===== src/rtl/ctrl_pkg.sv =====
// Shared encodings for the accumulator-machine control sequencer:
// opcodes, bus sources, AC/E operations and T-state values.
package ctrl_pkg;

    typedef enum logic [2:0] {
        D_AND = 3'd0,
        D_ADD = 3'd1,
        D_LDA = 3'd2,
        D_STA = 3'd3,
        D_BUN = 3'd4,
        D_BSA = 3'd5,
        D_ISZ = 3'd6,
        D_IO  = 3'd7
    } opcode_e;

    typedef enum logic [2:0] {
        BUS_NONE = 3'd0,
        BUS_AR   = 3'd1,
        BUS_PC   = 3'd2,
        BUS_DR   = 3'd3,
        BUS_AC   = 3'd4,
        BUS_IR   = 3'd5,
        BUS_TR   = 3'd6,
        BUS_MEM  = 3'd7
    } bus_sel_e;

    typedef enum logic [3:0] {
        AC_NOP = 4'd0,
        AC_AND = 4'd1,
        AC_ADD = 4'd2,
        AC_LDA = 4'd3,
        AC_CLA = 4'd4,
        AC_CLE = 4'd5,
        AC_CMA = 4'd6,
        AC_CME = 4'd7,
        AC_CIR = 4'd8,
        AC_CIL = 4'd9,
        AC_INC = 4'd10
    } ac_op_e;

    localparam logic [2:0] T0 = 3'd0;
    localparam logic [2:0] T1 = 3'd1;
    localparam logic [2:0] T2 = 3'd2;
    localparam logic [2:0] T3 = 3'd3;
    localparam logic [2:0] T4 = 3'd4;
    localparam logic [2:0] T5 = 3'd5;
    localparam logic [2:0] T6 = 3'd6;

    // b = IR[11:5]; IR[11] (CLA) has the highest priority, IR[5] (INC) the lowest.
    function automatic ac_op_e rr_ac_op(input logic [6:0] b);
        ac_op_e op;
        if      (b[6]) op = AC_CLA;
        else if (b[5]) op = AC_CLE;
        else if (b[4]) op = AC_CMA;
        else if (b[3]) op = AC_CME;
        else if (b[2]) op = AC_CIR;
        else if (b[1]) op = AC_CIL;
        else if (b[0]) op = AC_INC;
        else           op = AC_NOP;
        return op;
    endfunction

endpackage


===== src/rtl/ctrl_seq_counter.sv =====
// Sequence counter and run flag: clears, increments or holds sc; halt and
// start control the run flag.
module ctrl_seq_counter
    import ctrl_pkg::*;
#(
    parameter int unsigned SC_W = 3
) (
    input  logic            i_clk,
    input  logic            i_rst_n,
    input  logic            i_start,
    input  logic            i_clr,
    input  logic            i_halt,
    output logic [SC_W-1:0] o_sc,
    output logic            o_run
);

    logic [SC_W-1:0] r_sc;
    logic            r_run;

    always_ff @(posedge i_clk) begin
        if (!i_rst_n) begin
            r_sc  <= '0;
            r_run <= 1'b1;
        end else if (!r_run) begin
            r_sc <= '0;
            if (i_start) begin
                r_run <= 1'b1;
            end
        end else begin
            if (i_halt) begin
                r_run <= 1'b0;
            end
            // Anything at or past T6 wraps so an illegal count cannot persist.
            if (i_clr || (r_sc >= SC_W'(T6))) begin
                r_sc <= '0;
            end else begin
                r_sc <= r_sc + SC_W'(1);
            end
        end
    end

    assign o_sc  = r_sc;
    assign o_run = r_run;

endmodule


===== src/rtl/ctrl_seq.sv =====
// Fetch/decode/execute sequencer: decodes (sc, run, IR) into PC, register,
// memory, bus and AC strobes for the 16-bit accumulator machine.
module ctrl_seq
    import ctrl_pkg::*;
#(
    parameter int unsigned SC_W = 3
) (
    input  logic            CLK,
    input  logic            RSTn,
    input  logic            start,
    input  logic [15:0]     IR,
    output logic [SC_W-1:0] sc,
    output logic            run,
    output logic            pcCLR,
    output logic            pcLD,
    output logic            pcINR,
    output logic            ISZ,
    output logic            SPA,
    output logic            SNA,
    output logic            SZA,
    output logic            SZE,
    output logic            arLD,
    output logic            arINR,
    output logic            irLD,
    output logic            drLD,
    output logic            drINR,
    output logic            memRD,
    output logic            memWR,
    output logic [2:0]      busSel,
    output logic [3:0]      acOp
);

    logic [SC_W-1:0] w_sc;
    logic            w_run;
    logic            w_clr;
    logic            w_halt;
    logic            w_i;
    opcode_e         w_d;
    logic [11:0]     w_b;
    bus_sel_e        w_bus_sel;
    ac_op_e          w_ac_op;

    assign w_i = IR[15];
    assign w_d = opcode_e'(IR[14:12]);
    assign w_b = IR[11:0];

    ctrl_seq_counter #(
        .SC_W (SC_W)
    ) u_counter (
        .i_clk   (CLK),
        .i_rst_n (RSTn),
        .i_start (start),
        .i_clr   (w_clr),
        .i_halt  (w_halt),
        .o_sc    (w_sc),
        .o_run   (w_run)
    );

    always_comb begin
        pcCLR     = 1'b0;
        pcLD      = 1'b0;
        pcINR     = 1'b0;
        ISZ       = 1'b0;
        SPA       = 1'b0;
        SNA       = 1'b0;
        SZA       = 1'b0;
        SZE       = 1'b0;
        arLD      = 1'b0;
        arINR     = 1'b0;
        irLD      = 1'b0;
        drLD      = 1'b0;
        drINR     = 1'b0;
        memRD     = 1'b0;
        memWR     = 1'b0;
        w_bus_sel = BUS_NONE;
        w_ac_op   = AC_NOP;
        w_clr     = 1'b0;
        w_halt    = 1'b0;
        if (!RSTn) begin
            pcCLR = 1'b1;
        end else if (w_run) begin
            case (w_sc)
                SC_W'(T0): begin
                    w_bus_sel = BUS_PC;
                    arLD      = 1'b1;
                end
                SC_W'(T1): begin
                    w_bus_sel = BUS_MEM;
                    memRD     = 1'b1;
                    irLD      = 1'b1;
                    pcINR     = 1'b1;
                end
                SC_W'(T2): begin
                    w_bus_sel = BUS_IR;
                    arLD      = 1'b1;
                end
                SC_W'(T3): begin
                    if (w_d == D_IO) begin
                        w_clr = 1'b1;
                        if (!w_i) begin
                            SPA     = w_b[4];
                            SNA     = w_b[3];
                            SZA     = w_b[2];
                            SZE     = w_b[1];
                            w_ac_op = rr_ac_op(w_b[11:5]);
                            w_halt  = w_b[0];
                        end
                    end else if (w_i) begin
                        w_bus_sel = BUS_MEM;
                        memRD     = 1'b1;
                        arLD      = 1'b1;
                    end
                end
                SC_W'(T4): begin
                    case (w_d)
                        D_AND, D_ADD, D_LDA, D_ISZ: begin
                            w_bus_sel = BUS_MEM;
                            memRD     = 1'b1;
                            drLD      = 1'b1;
                        end
                        D_STA: begin
                            w_bus_sel = BUS_AC;
                            memWR     = 1'b1;
                            w_clr     = 1'b1;
                        end
                        D_BUN: begin
                            w_bus_sel = BUS_AR;
                            pcLD      = 1'b1;
                            w_clr     = 1'b1;
                        end
                        D_BSA: begin
                            w_bus_sel = BUS_PC;
                            memWR     = 1'b1;
                            arINR     = 1'b1;
                        end
                        default: w_clr = 1'b1;
                    endcase
                end
                SC_W'(T5): begin
                    w_clr = 1'b1;
                    case (w_d)
                        D_AND: w_ac_op = AC_AND;
                        D_ADD: w_ac_op = AC_ADD;
                        D_LDA: w_ac_op = AC_LDA;
                        D_BSA: begin
                            w_bus_sel = BUS_AR;
                            pcLD      = 1'b1;
                        end
                        D_ISZ: begin
                            drINR = 1'b1;
                            w_clr = 1'b0;
                        end
                        default: w_clr = 1'b1;
                    endcase
                end
                SC_W'(T6): begin
                    w_clr = 1'b1;
                    if (w_d == D_ISZ) begin
                        w_bus_sel = BUS_DR;
                        memWR     = 1'b1;
                        ISZ       = 1'b1;
                    end
                end
                default: w_clr = 1'b1;
            endcase
        end
    end

    assign sc     = w_sc;
    assign run    = w_run;
    assign busSel = w_bus_sel;
    assign acOp   = w_ac_op;

endmodule

===== config.mk =====
export PLATFORM = ihp-sg13g2
export DESIGN_NAME = ctrl_seq
export DESIGN_NICKNAME = d
export VERILOG_FILES = /design/src/rtl/ctrl_pkg.sv /design/src/rtl/ctrl_seq_counter.sv /design/src/rtl/ctrl_seq.sv
export SDC_FILE = /design/constraint.sdc
export NUM_CORES = 1
export LEC_CHECK = 0
export ABC_AREA = 1
export BUFFER_PORTS_ARGS = -buffer_cell sg13g2_buf_2
export CAP_MARGIN = 15
export CORE_AREA = 22 22 85 88
export DETAILED_ROUTE_END_ITERATION = 16
export DIE_AREA = 0 0 107 110
export PLACE_DENSITY = 0.61
export SETUP_SLACK_MARGIN = 0.1
export SYNTH_ARGS = -nofsm -noshare
export SYNTH_HDL_FRONTEND = slang
export SYNTH_SLANG_ARGS = --single-unit

===== constraint.sdc =====
create_clock -name CLK -period 1.2 [get_ports CLK]
set_input_delay 0.36 -clock CLK [delete_from_list [all_inputs] [get_ports CLK]]
set_output_delay 0.36 -clock CLK [all_outputs]
set_load 0.01 [all_outputs]

==> results.sh, run 1 <==
export IMPL_crit_type="flip-flop to primary output"
export IMPL_syn_to_final_growth_pct=115
export IMPL_dr_wl_metal3_mm=1.58
export IMPL_fillerInstances=245
export IMPL_crit_chain="buf_8 -> nor2_2 -> nand2_2 -> nor2_2 -> buf_1 -> nand2_2 -> nand3b_1 -> buf_2"
export IMPL_worstReg2RegStart="u_counter.o_sc[2]$_SDFF_PP0_"
export IMPL_vias=1056
export IMPL_hold_violations=0
export IMPL_worstSetupEndpointType="primary output"
export IMPL_synth_warnings=1
export IMPL_clock_root_buffer="buf_2"
export IMPL_r2r_worst_path_cells=8
export IMPL_cts_sinks=4
export IMPL_cts_hold_buffers_added=0
export IMPL_slowest_stage="dfrbpq_2"
export IMPL_ys_ff_latch=4
export IMPL_detail_route_antenna_nets=0
export IMPL_layout_setup_ws_ns=-0.194
export IMPL_cts_buffers=3
export IMPL_placementRows=17
export IMPL_overflow=0
export IMPL_antenna_cells=0
export IMPL_dieArea_um2=11800
export IMPL_cts_buffer_depth=2
export IMPL_drv_fanout=0
export IMPL_slew_headroom_pct=93.6
export IMPL_cp_endpoint="memRD"
export IMPL_yosys_area_top_type_share_pct=18.1
export IMPL_maxCapViolCount=0
export IMPL_io_pins=45
export IMPL_design_area_um2=2330
export IMPL_worstPathRequired_ns=0.84
export IMPL_rrSetupSlack_ns=0.21
export IMPL_yosysTopAreaCell="dfrbpq_1"
export IMPL_max_freq_ghz=0.718
export IMPL_avgRoutedWirePerCell_um=19.4
export IMPL_place_ws_ns=-0.270
export IMPL_grt_max_degree=8
export IMPL_vdd_ir_drop_worst_mv=2.60
export IMPL_die_w_um=107
export IMPL_grt_first_pass_wirelength_mm=6.65
export IMPL_p_leak_nw=124
export IMPL_setup_viol_count_final=21
export IMPL_synth_cell_types=21
export IMPL_worstSetupStartpoint="u_counter.o_sc[0]$_SDFF_PP0_"
export IMPL_clk_pin_slew_ns=0.03
export IMPL_arrival_ns=1.03
export IMPL_synthCells=111
export IMPL_crit_fanout=5
export IMPL_route_detailed_drc=0
export IMPL_postPlaceCellArea_um2=1900
export IMPL_synth_most_common_cell="nand2_1"
export IMPL_powerDensity_nw_per_um2=250
export IMPL_hold_path_class="flip-flop to flip-flop"
export IMPL_slew_viol_final=0
export IMPL_cts_tree="built"
export IMPL_clk_insertion_delay_late_ns=0.13
export IMPL_metal2_length_mm=2.56
export IMPL_routed_wl_metal4_um=170
export IMPL_io_buffers=44
export IMPL_grt_pass1_vias=1041
export IMPL_avgViaCountPerCell=4.76
export IMPL_r2r_end="u_counter.o_sc[2]$_SDFF_PP0_"
export IMPL_worstMarginPinSlew_ns=0.161
export IMPL_tap_cells=0
export IMPL_grtUsageTotal_pct=5.09
export IMPL_ys_top_cells_by_area="dfrbpq_1 (18%), nand2_1 (14%), nor2_1 (9.4%)"
export IMPL_outcome="finished, violations left"
export IMPL_wirelength_mm=4.32
export IMPL_ys_seq_area_share_pct=18.1
export IMPL_final_period_utilization_pct=116
export IMPL_design_core_area_um2=4040
export IMPL_dp_hpwl_mm=3.50
export IMPL_htree_levels=1
export IMPL_synth_cell_area_um2=1090
export IMPL_rsz0062_at_grt="true"
export IMPL_cpPeakStageDelay_ns=0.20
export IMPL_clock_skew_ns=0.00493
export IMPL_period_minus_slack_ns=1.39
export IMPL_cp_start_kind="flip-flop"
export IMPL_die_height_um=110
export IMPL_synth_avg_cell_area_um2=9.77
export IMPL_hold_path_depth=2
export IMPL_start_util_pct=26.9
export IMPL_dr_pass1_iters=4
export IMPL_finalNetCount=243
export IMPL_synth_common_cells="nand2_1 (21), inv_1 (17), nor2_1 (14), nor3_1 (11), nand3_1 (10)"
export IMPL_drive_gt1_share_pct=42.3
export IMPL_drtIter0Drc=47
export IMPL_gp_congestion=0.548
export IMPL_violations="setup timing"
export IMPL_synthFlopType="dfrbpq_1"
export IMPL_antenna_found_initial=0
[kinds of logic after synthesis]
logic type	synth area share (%)
buf+inv	12.9
compound gates	10.0
xor+xnor	1.34
other cells	0.669
flops	18.1
simple gates	57.0
[what timing repair did]
action	4_1_cts	5_1_grt
pin swaps	13	13
setup buffers	15	4
setup endpoints to repair	21	24
resized for setup	29	6
[layout by cell type, fill, tap and decap left out, drive strengths merged]
cell / n
buf: 110
nor2b: 5
xnor2: 1
dfrbpq: 4
nor2: 16
nand4: 1
nor3: 12
o21ai: 6
a21oi: 6
nand3b: 3
tiehi: 4
nand3: 10
nand2: 24
inv: 19
nand2b: 1
[critical path: cells and delay by family, from the launching register on]
family / cells / cell delay, ns
flops: 1 / 0.20
simple gates: 5 / 0.43
buf+inv: 3 / 0.27
[worst min-delay path by stage]
stage | startpoint | to | slack (ns)
after floorplan | u_counter.o_sc[0]$_SDFF_PP0_ | u_counter.o_sc[0]$_SDFF_PP0_ | 0.35
after global placement | u_counter.o_sc[0]$_SDFF_PP0_ | u_counter.o_sc[0]$_SDFF_PP0_ | 0.38
after detailed placement | u_counter.o_sc[0]$_SDFF_PP0_ | u_counter.o_sc[0]$_SDFF_PP0_ | 0.38
after CTS | u_counter.o_sc[0]$_SDFF_PP0_ | u_counter.o_sc[0]$_SDFF_PP0_ | 0.36
after global routing | u_counter.o_sc[0]$_SDFF_PP0_ | u_counter.o_sc[0]$_SDFF_PP0_ | 0.37
final | u_counter.o_sc[0]$_SDFF_PP0_ | u_counter.o_sc[0]$_SDFF_PP0_ | 0.35
[metal layers]
layer	share of wire, %	track usage (%)
Metal5	0	0
Metal3	37	6.66
Metal2	59	14.6
Metal4	3.9	0
[layout make-up]
type	instances	area, um2	area share (%)
Sequential cell	4	201	8.63
Multi-Input combinational cell	85	847	36.3
Tie cell	4	29.0	1.24
Clock buffer	3	27.2	1.17
Inverter	19	142	6.07
Timing Repair Buffer	107	1090	46.6
[per-stage QoR]
stage | hold slack [ns] | setup TNS, ns | cells | total power, mW | utilization, %
after floorplan | 0.353 | -0.187 | 114 | 0.314 | -
after global placement | 0.378 | -3.35 | 200 | 0.434 | 47.0
after detailed placement | 0.382 | -3.63 | 200 | 0.440 | 47.0
after CTS | 0.357 | -2.95 | 218 | 0.572 | 56.1
after global routing | 0.367 | -4.97 | 222 | 0.623 | 57.7
final | 0.354 | -3.20 | 222 | 0.583 | 57.7
[power by group]
group | internal [mW] | switching [mW]
sequential | 0.195 | 0.0102
combinational | 0.155 | 0.141
clock | 0.0487 | 0.0321
[flip-flops by register name, summed over array words and instances, names as in the netlist]
| name | cells |
|---|---|
| u_counter.o_run | 1 |
| u_counter.o_sc | 3 |
Power figures use the tool's default switching activity.
==> run 2: changes to the inputs <==
--- a/config.mk
+++ b/config.mk
@@ -9,6 +9,7 @@
 export BUFFER_PORTS_ARGS = -buffer_cell sg13g2_buf_2
 export CAP_MARGIN = 15
 export CORE_AREA = 22 22 85 88
+export CTS_BUF_LIST = sg13g2_buf_16
 export DETAILED_ROUTE_END_ITERATION = 16
 export DIE_AREA = 0 0 107 110
 export PLACE_DENSITY = 0.61
==> run 2 against run 1 <==
The flow still finishes with violations (setup timing). Design area is 1.2% higher. Critical path type unchanged. Routed wire length down 0.86%. Combinational power fell by 2%. Clock skew fell by 0.0042 ns. Worst setup slack better by 0.0040 ns. Non-clock buffer count is 11 lower. Via count down 2.1%. First-iteration DRC count is 57% higher. Critical endpoint is now acOp[3]. Hold slack gained 0.041 ns. Sequential power about the same. Sequential share of layout area down 0.18 points. Die area unchanged.
==> results.sh, run 2 (same netlist as run 1, synthesis figures left out) <==
export IMPL_outcome="finished, violations left"
export IMPL_violations="setup timing"
export IMPL_antenna_cells=0
export IMPL_hold_violations=0
export IMPL_dr_pass1_iters=4
export IMPL_drv_fanout=0
export IMPL_rsz0062_at_grt="true"
export IMPL_instances_no_fill=211
export IMPL_drtIter0Drc=74
export IMPL_final_cell_mix="buf_2 (44), buf_1 (44), inv_1 (13)"
export IMPL_clk_pin_slew_ns=0.02
export IMPL_worstMarginPinSlew_ns=0.205
export IMPL_cp_start_kind="flip-flop"
export IMPL_grtUsageTotal_pct=5.04
export IMPL_cts_tree="built"
export IMPL_grt_first_pass_wirelength_mm=6.54
export IMPL_grt_pass1_vias=1014
export IMPL_final_period_utilization_pct=116
export IMPL_vias=1034
export IMPL_crit_fanout=5
export IMPL_rrSetupSlack_ns=0.19
export IMPL_fillerInstances=245
export IMPL_cpPeakStageDelay_ns=0.22
export IMPL_die_w_um=107
export IMPL_die_height_um=110
export IMPL_seqCellArea_um2=200
export IMPL_htree_levels=1
export IMPL_finalNetCount=232
export IMPL_multi_input_area_um2=851
export IMPL_wirelength_mm=4.28
export IMPL_tap_cells=0
export IMPL_arrival_ns=1.03
export IMPL_drive_gt1_share_pct=43.6
export IMPL_largest_reg_flops=3
export IMPL_slowest_stage="dfrbpq_1"
export IMPL_worstSetupEndpointType="primary output"
export IMPL_p_leak_nw=124
export IMPL_io_buffers=44
export IMPL_grt_max_degree=8
export IMPL_dp_cells=200
export IMPL_design_core_area_um2=4040
export IMPL_finalPower_mw=0.928
export IMPL_overflow=0
export IMPL_hold_path_depth=3
export IMPL_clock_skew_ns=0.000687
export IMPL_detail_route_antenna_nets=0
export IMPL_antenna_found_initial=0
export IMPL_setup_viol_count_final=19
export IMPL_clk_insertion_delay_late_ns=0.12
export IMPL_dp_hpwl_mm=3.50
export IMPL_clock_root_buffer="buf_16"
export IMPL_route_detailed_drc=0
export IMPL_avgViaCountPerCell=4.90
export IMPL_slew_headroom_pct=91.8
export IMPL_cts_sinks=4
export IMPL_maxCapViolCount=0
export IMPL_max_freq_ghz=0.720
export IMPL_vdd_ir_drop_worst_mv=6.23
export IMPL_slew_viol_final=0
export IMPL_syn_to_final_growth_pct=118
export IMPL_worstPathRequired_ns=0.84
export IMPL_io_pins=45
export IMPL_start_util_pct=26.9
export IMPL_r2r_worst_path_cells=8
export IMPL_hold_path_class="flip-flop to flip-flop"
export IMPL_placementRows=17
export IMPL_crit_chain="nand3_1 -> buf_4 -> nor2_2 -> nand3_1 -> buf_2 -> nor3_2 -> buf_2"
export IMPL_cts_buffers=3
export IMPL_layout_setup_ws_ns=-0.190
export IMPL_period_minus_slack_ns=1.39
export IMPL_avgRoutedWirePerCell_um=20.3
export IMPL_cts_buffer_depth=2
export IMPL_powerDensity_nw_per_um2=393
export IMPL_crit_type="flip-flop to primary output"
export IMPL_place_ws_ns=-0.270
export IMPL_gp_congestion=0.548
export IMPL_dieArea_um2=11800
==> run 2: changes by cell type in the layout (fill, tap and decap cells not counted), moves of 2 or more <==
cell | previous run | this run
nand2_2 | 15 | 12
buf_2 | 47 | 44
nand2_1 | 9 | 12
buf_16 | 5 | 8
nor2b_1 | 5 | 3
buf_1 | 55 | 44
nor2b_2 | 0 | 2
==> run 2: stage by stage <==
step / hold slack [ns] / area, um2 / util (%) / TNS, ns
2_1_floorplan: 0.353 / 1180 / - / -0.187
3_3_place_gp: 0.378 / 1900 / 47.0 / -3.35
3_5_place_dp: 0.382 / 1900 / 47.0 / -3.63
4_1_cts: 0.402 / 2300 / 56.9 / -2.70
5_1_grt: 0.432 / 2360 / 58.5 / -4.22
6_report: 0.395 / 2360 / 58.5 / -2.72
==> run 2: cell type report <==
cell class                      instances  share of cell area (%)
Timing Repair Buffer                   96                    42.6
Multi-Input combinational cell         85                    36.0
Sequential cell                         4                    8.45
Inverter                               19                    5.91
Clock buffer                            3                    5.76
Tie cell                                4                    1.23
==> run 2: path summary, 6_finish.rpt <==
check,startpoint,end
hold reg to reg,u_counter.o_run$_SDFF_PN1_,u_counter.o_run$_SDFF_PN1_
hold / removal,u_counter.o_run$_SDFF_PN1_,u_counter.o_run$_SDFF_PN1_
setup reg to reg,u_counter.o_sc[2]$_SDFF_PP0_,u_counter.o_sc[0]$_SDFF_PP0_
setup / recovery,u_counter.o_sc[1]$_SDFF_PP0_,acOp[3]
==> run 2: what timing repair did <==
action	CTS	global route
pin swaps	10	13
hold buffers	0	0
endpoints found under the hold margin	0	0
setup buffers	6	2
setup endpoints to repair	23	24
gates cloned	0	0
gates resized for setup	26	7
==> run 2: routing by layer <==
| layer | routed length, um | global-route usage (%) | vias to the layer above |
|---|---|---|---|
| Metal2 | 2610 | 14.7 | 455 |
| Metal3 | 1590 | 6.43 | 24 |
| Metal4 | 85 | 0 | 0 |
| Metal5 | 0 | 0 | - |
| Metal1 | - | - | 555 |
==> run 2: where the power goes <==
group | internal, mW | switching [mW]
clock network | 0.362 | 0.0688
registers | 0.194 | 0.0109
logic | 0.152 | 0.139
total | 0.709 | 0.219
==> run 2: critical path: cells and delay by family, from the launching register on <==
family	cells	cell delay, ns
simple gates	4	0.37
buf+inv	3	0.33
flops	1	0.22
==> run 3: changes to the inputs <==
--- a/config.mk
+++ b/config.mk
@@ -12,7 +12,7 @@
 export CTS_BUF_LIST = sg13g2_buf_16
 export DETAILED_ROUTE_END_ITERATION = 16
 export DIE_AREA = 0 0 107 110
-export PLACE_DENSITY = 0.61
+export PLACE_DENSITY = 0.59
 export SETUP_SLACK_MARGIN = 0.1
 export SYNTH_ARGS = -nofsm -noshare
 export SYNTH_HDL_FRONTEND = slang
==> constraint.sdc (replaced) <==
create_clock -name CLK -period 1.7 [get_ports CLK]
set_input_delay 0.51 -clock CLK [delete_from_list [all_inputs] [get_ports CLK]]
set_output_delay 0.51 -clock CLK [all_outputs]
set_load 0.01 [all_outputs]
==> run 3 against run 2 <==
The flow still finishes with violations (setup timing). Worst setup slack better by 0.17 ns. Critical path depth up 3. First-iteration DRC count down 15%. Critical endpoint is now busSel[1]. Largest cell class is now multi-input combinational cells.
==> results.sh, run 3 (same netlist as run 1, synthesis figures left out) <==
export IMPL_largest_reg_flops=3
export IMPL_placementRows=17
export IMPL_dr_pass1_iters=4
export IMPL_clock_root_buffer="buf_16"
export IMPL_drive_gt1_share_pct=47.6
export IMPL_worstPathRequired_ns=1.19
export IMPL_syn_to_final_growth_pct=102
export IMPL_cts_tree="built"
export IMPL_layout_commonest_cell="buf_2"
export IMPL_vias=939
export IMPL_slew_headroom_pct=91.3
export IMPL_crit_type="input port to primary output"
export IMPL_overflow=0
export IMPL_place_ws_ns=-0.0362
export IMPL_vdd_ir_drop_worst_mv=5.69
export IMPL_design_core_area_um2=4040
export IMPL_p_leak_nw=130
export IMPL_io_pins=45
export IMPL_cp_start_kind="input port"
export IMPL_worstSetupEndpointType="primary output"
export IMPL_finalNetCount=210
export IMPL_fillerInstances=270
export IMPL_dr_wl_metal3_mm=1.62
export IMPL_detail_route_antenna_nets=0
export IMPL_max_freq_ghz=0.582
export IMPL_die_height_um=110
export IMPL_tap_cells=0
export IMPL_cts_sinks=4
export IMPL_wirelength_mm=4.22
export IMPL_start_util_pct=26.9
export IMPL_violations="setup timing"
export IMPL_arrival_ns=1.21
export IMPL_avgViaCountPerCell=4.97
export IMPL_route_detailed_drc=0
export IMPL_layout_setup_ws_ns=-0.0168
export IMPL_powerDensity_nw_per_um2=291
export IMPL_outcome="finished, violations left"
export IMPL_rsz0062_at_grt="true"
export IMPL_grt_pass1_vias=938
export IMPL_htree_levels=1
export IMPL_maxCapViolCount=0
export IMPL_drv_fanout=0
export IMPL_clock_skew_ns=0.000318
export IMPL_worstMarginPinSlew_ns=0.219
export IMPL_gp_congestion=0.551
export IMPL_drtIter0Drc=63
export IMPL_antenna_found_initial=0
export IMPL_grtUsageTotal_pct=4.63
export IMPL_period_minus_slack_ns=1.72
export IMPL_die_w_um=107
export IMPL_clk_insertion_delay_late_ns=0.12
export IMPL_clk_pin_slew_ns=0.02
export IMPL_crit_fanout=4
export IMPL_dp_hpwl_mm=3.07
export IMPL_io_buffers=44
export IMPL_antenna_cells=0
export IMPL_avgRoutedWirePerCell_um=22.3
export IMPL_metal2_length_mm=2.48
export IMPL_final_period_utilization_pct=101
export IMPL_dieArea_um2=11800
export IMPL_slew_viol_final=0
export IMPL_routed_wl_metal4_um=127
export IMPL_grt_first_pass_wirelength_mm=5.93
export IMPL_cts_buffer_depth=2
export IMPL_hold_path_class="flip-flop to flip-flop"
export IMPL_grt_max_degree=9
export IMPL_finalPower_mw=0.638
export IMPL_final_cell_mix="buf_2 (45), buf_1 (21), inv_1 (15), nand2_1 (15), nand3_1 (10)"
export IMPL_final_util_pct=54.2
export IMPL_cts_buffers=3
export IMPL_setup_viol_count_final=4
export IMPL_hold_violations=0
run 3: through the flow:
stage	TNS [ns]	instance area [um2]	hold WS [ns]	instances
2_1_floorplan	0	1110	0.353	114
3_3_place_gp	-0.0239	1630	0.371	171
3_5_place_dp	-0.117	1630	0.371	171
4_1_cts	0	1970	0.377	185
5_1_grt	-0.783	2190	0.334	189
6_report	-0.0482	2190	0.319	189
run 3: cell type report:
class	instances	area, um2	area share [%]
multi-input combinational	85	855	39.0
sequential	4	198	9.02
clock buffer	3	136	6.21
tie	4	29.0	1.32
inverter	19	125	5.71
timing repair buffer	74	849	38.7
run 3: critical path: stages:
cell and delay, ns:
buf_16 0.05, buf_16 0.06, nand3_1 0.12, buf_1 0.10
nand2_1 0.04, nand2_1 0.06, nand2_1 0.05, nand2_2 0.06
a21oi_2 0.06, buf_2 0.09
run 3: layer usage:
layer / vias to the layer above / GRT usage (%) / part of all wire [%]
Metal2: 410 / 12.8 / 59
Metal4: 0 / 0 / 3.0
Metal1: 509 / - / -
Metal5: - / 0 / 0
Metal3: 20 / 6.40 / 38
run 3: repair_timing:
action                                 in CTS  in global routing
hold buffers                                0                  0
setup buffers                              11                  4
resized for setup                          17                 26
setup endpoints to repair                  19                 22
pin swaps                                   7                  7
endpoints found under the hold margin       0                  0
run 3: power by group:
part / switching (mW) / total (mW) / internal (mW)
clock network: 0.0514 / 0.307 / 0.256
logic: 0.0908 / 0.183 / 0.0920
registers: 0.0113 / 0.148 / 0.137
total: 0.154 / 0.638 / 0.484
run 3: worst paths after layout:
kind / slack [ns] / endpoint / depth (start not counted) / start
setup / recovery: -0.02 / busSel[1] / 10 / IR[14]
hold reg to reg: 0.32 / u_counter.o_sc[0]$_SDFF_PP0_ / 1 / u_counter.o_sc[0]$_SDFF_PP0_
setup reg to reg: 0.60 / u_counter.o_run$_SDFF_PN1_ / 7 / u_counter.o_sc[1]$_SDFF_PP0_
hold / removal: 0.32 / u_counter.o_sc[0]$_SDFF_PP0_ / 1 / u_counter.o_sc[0]$_SDFF_PP0_
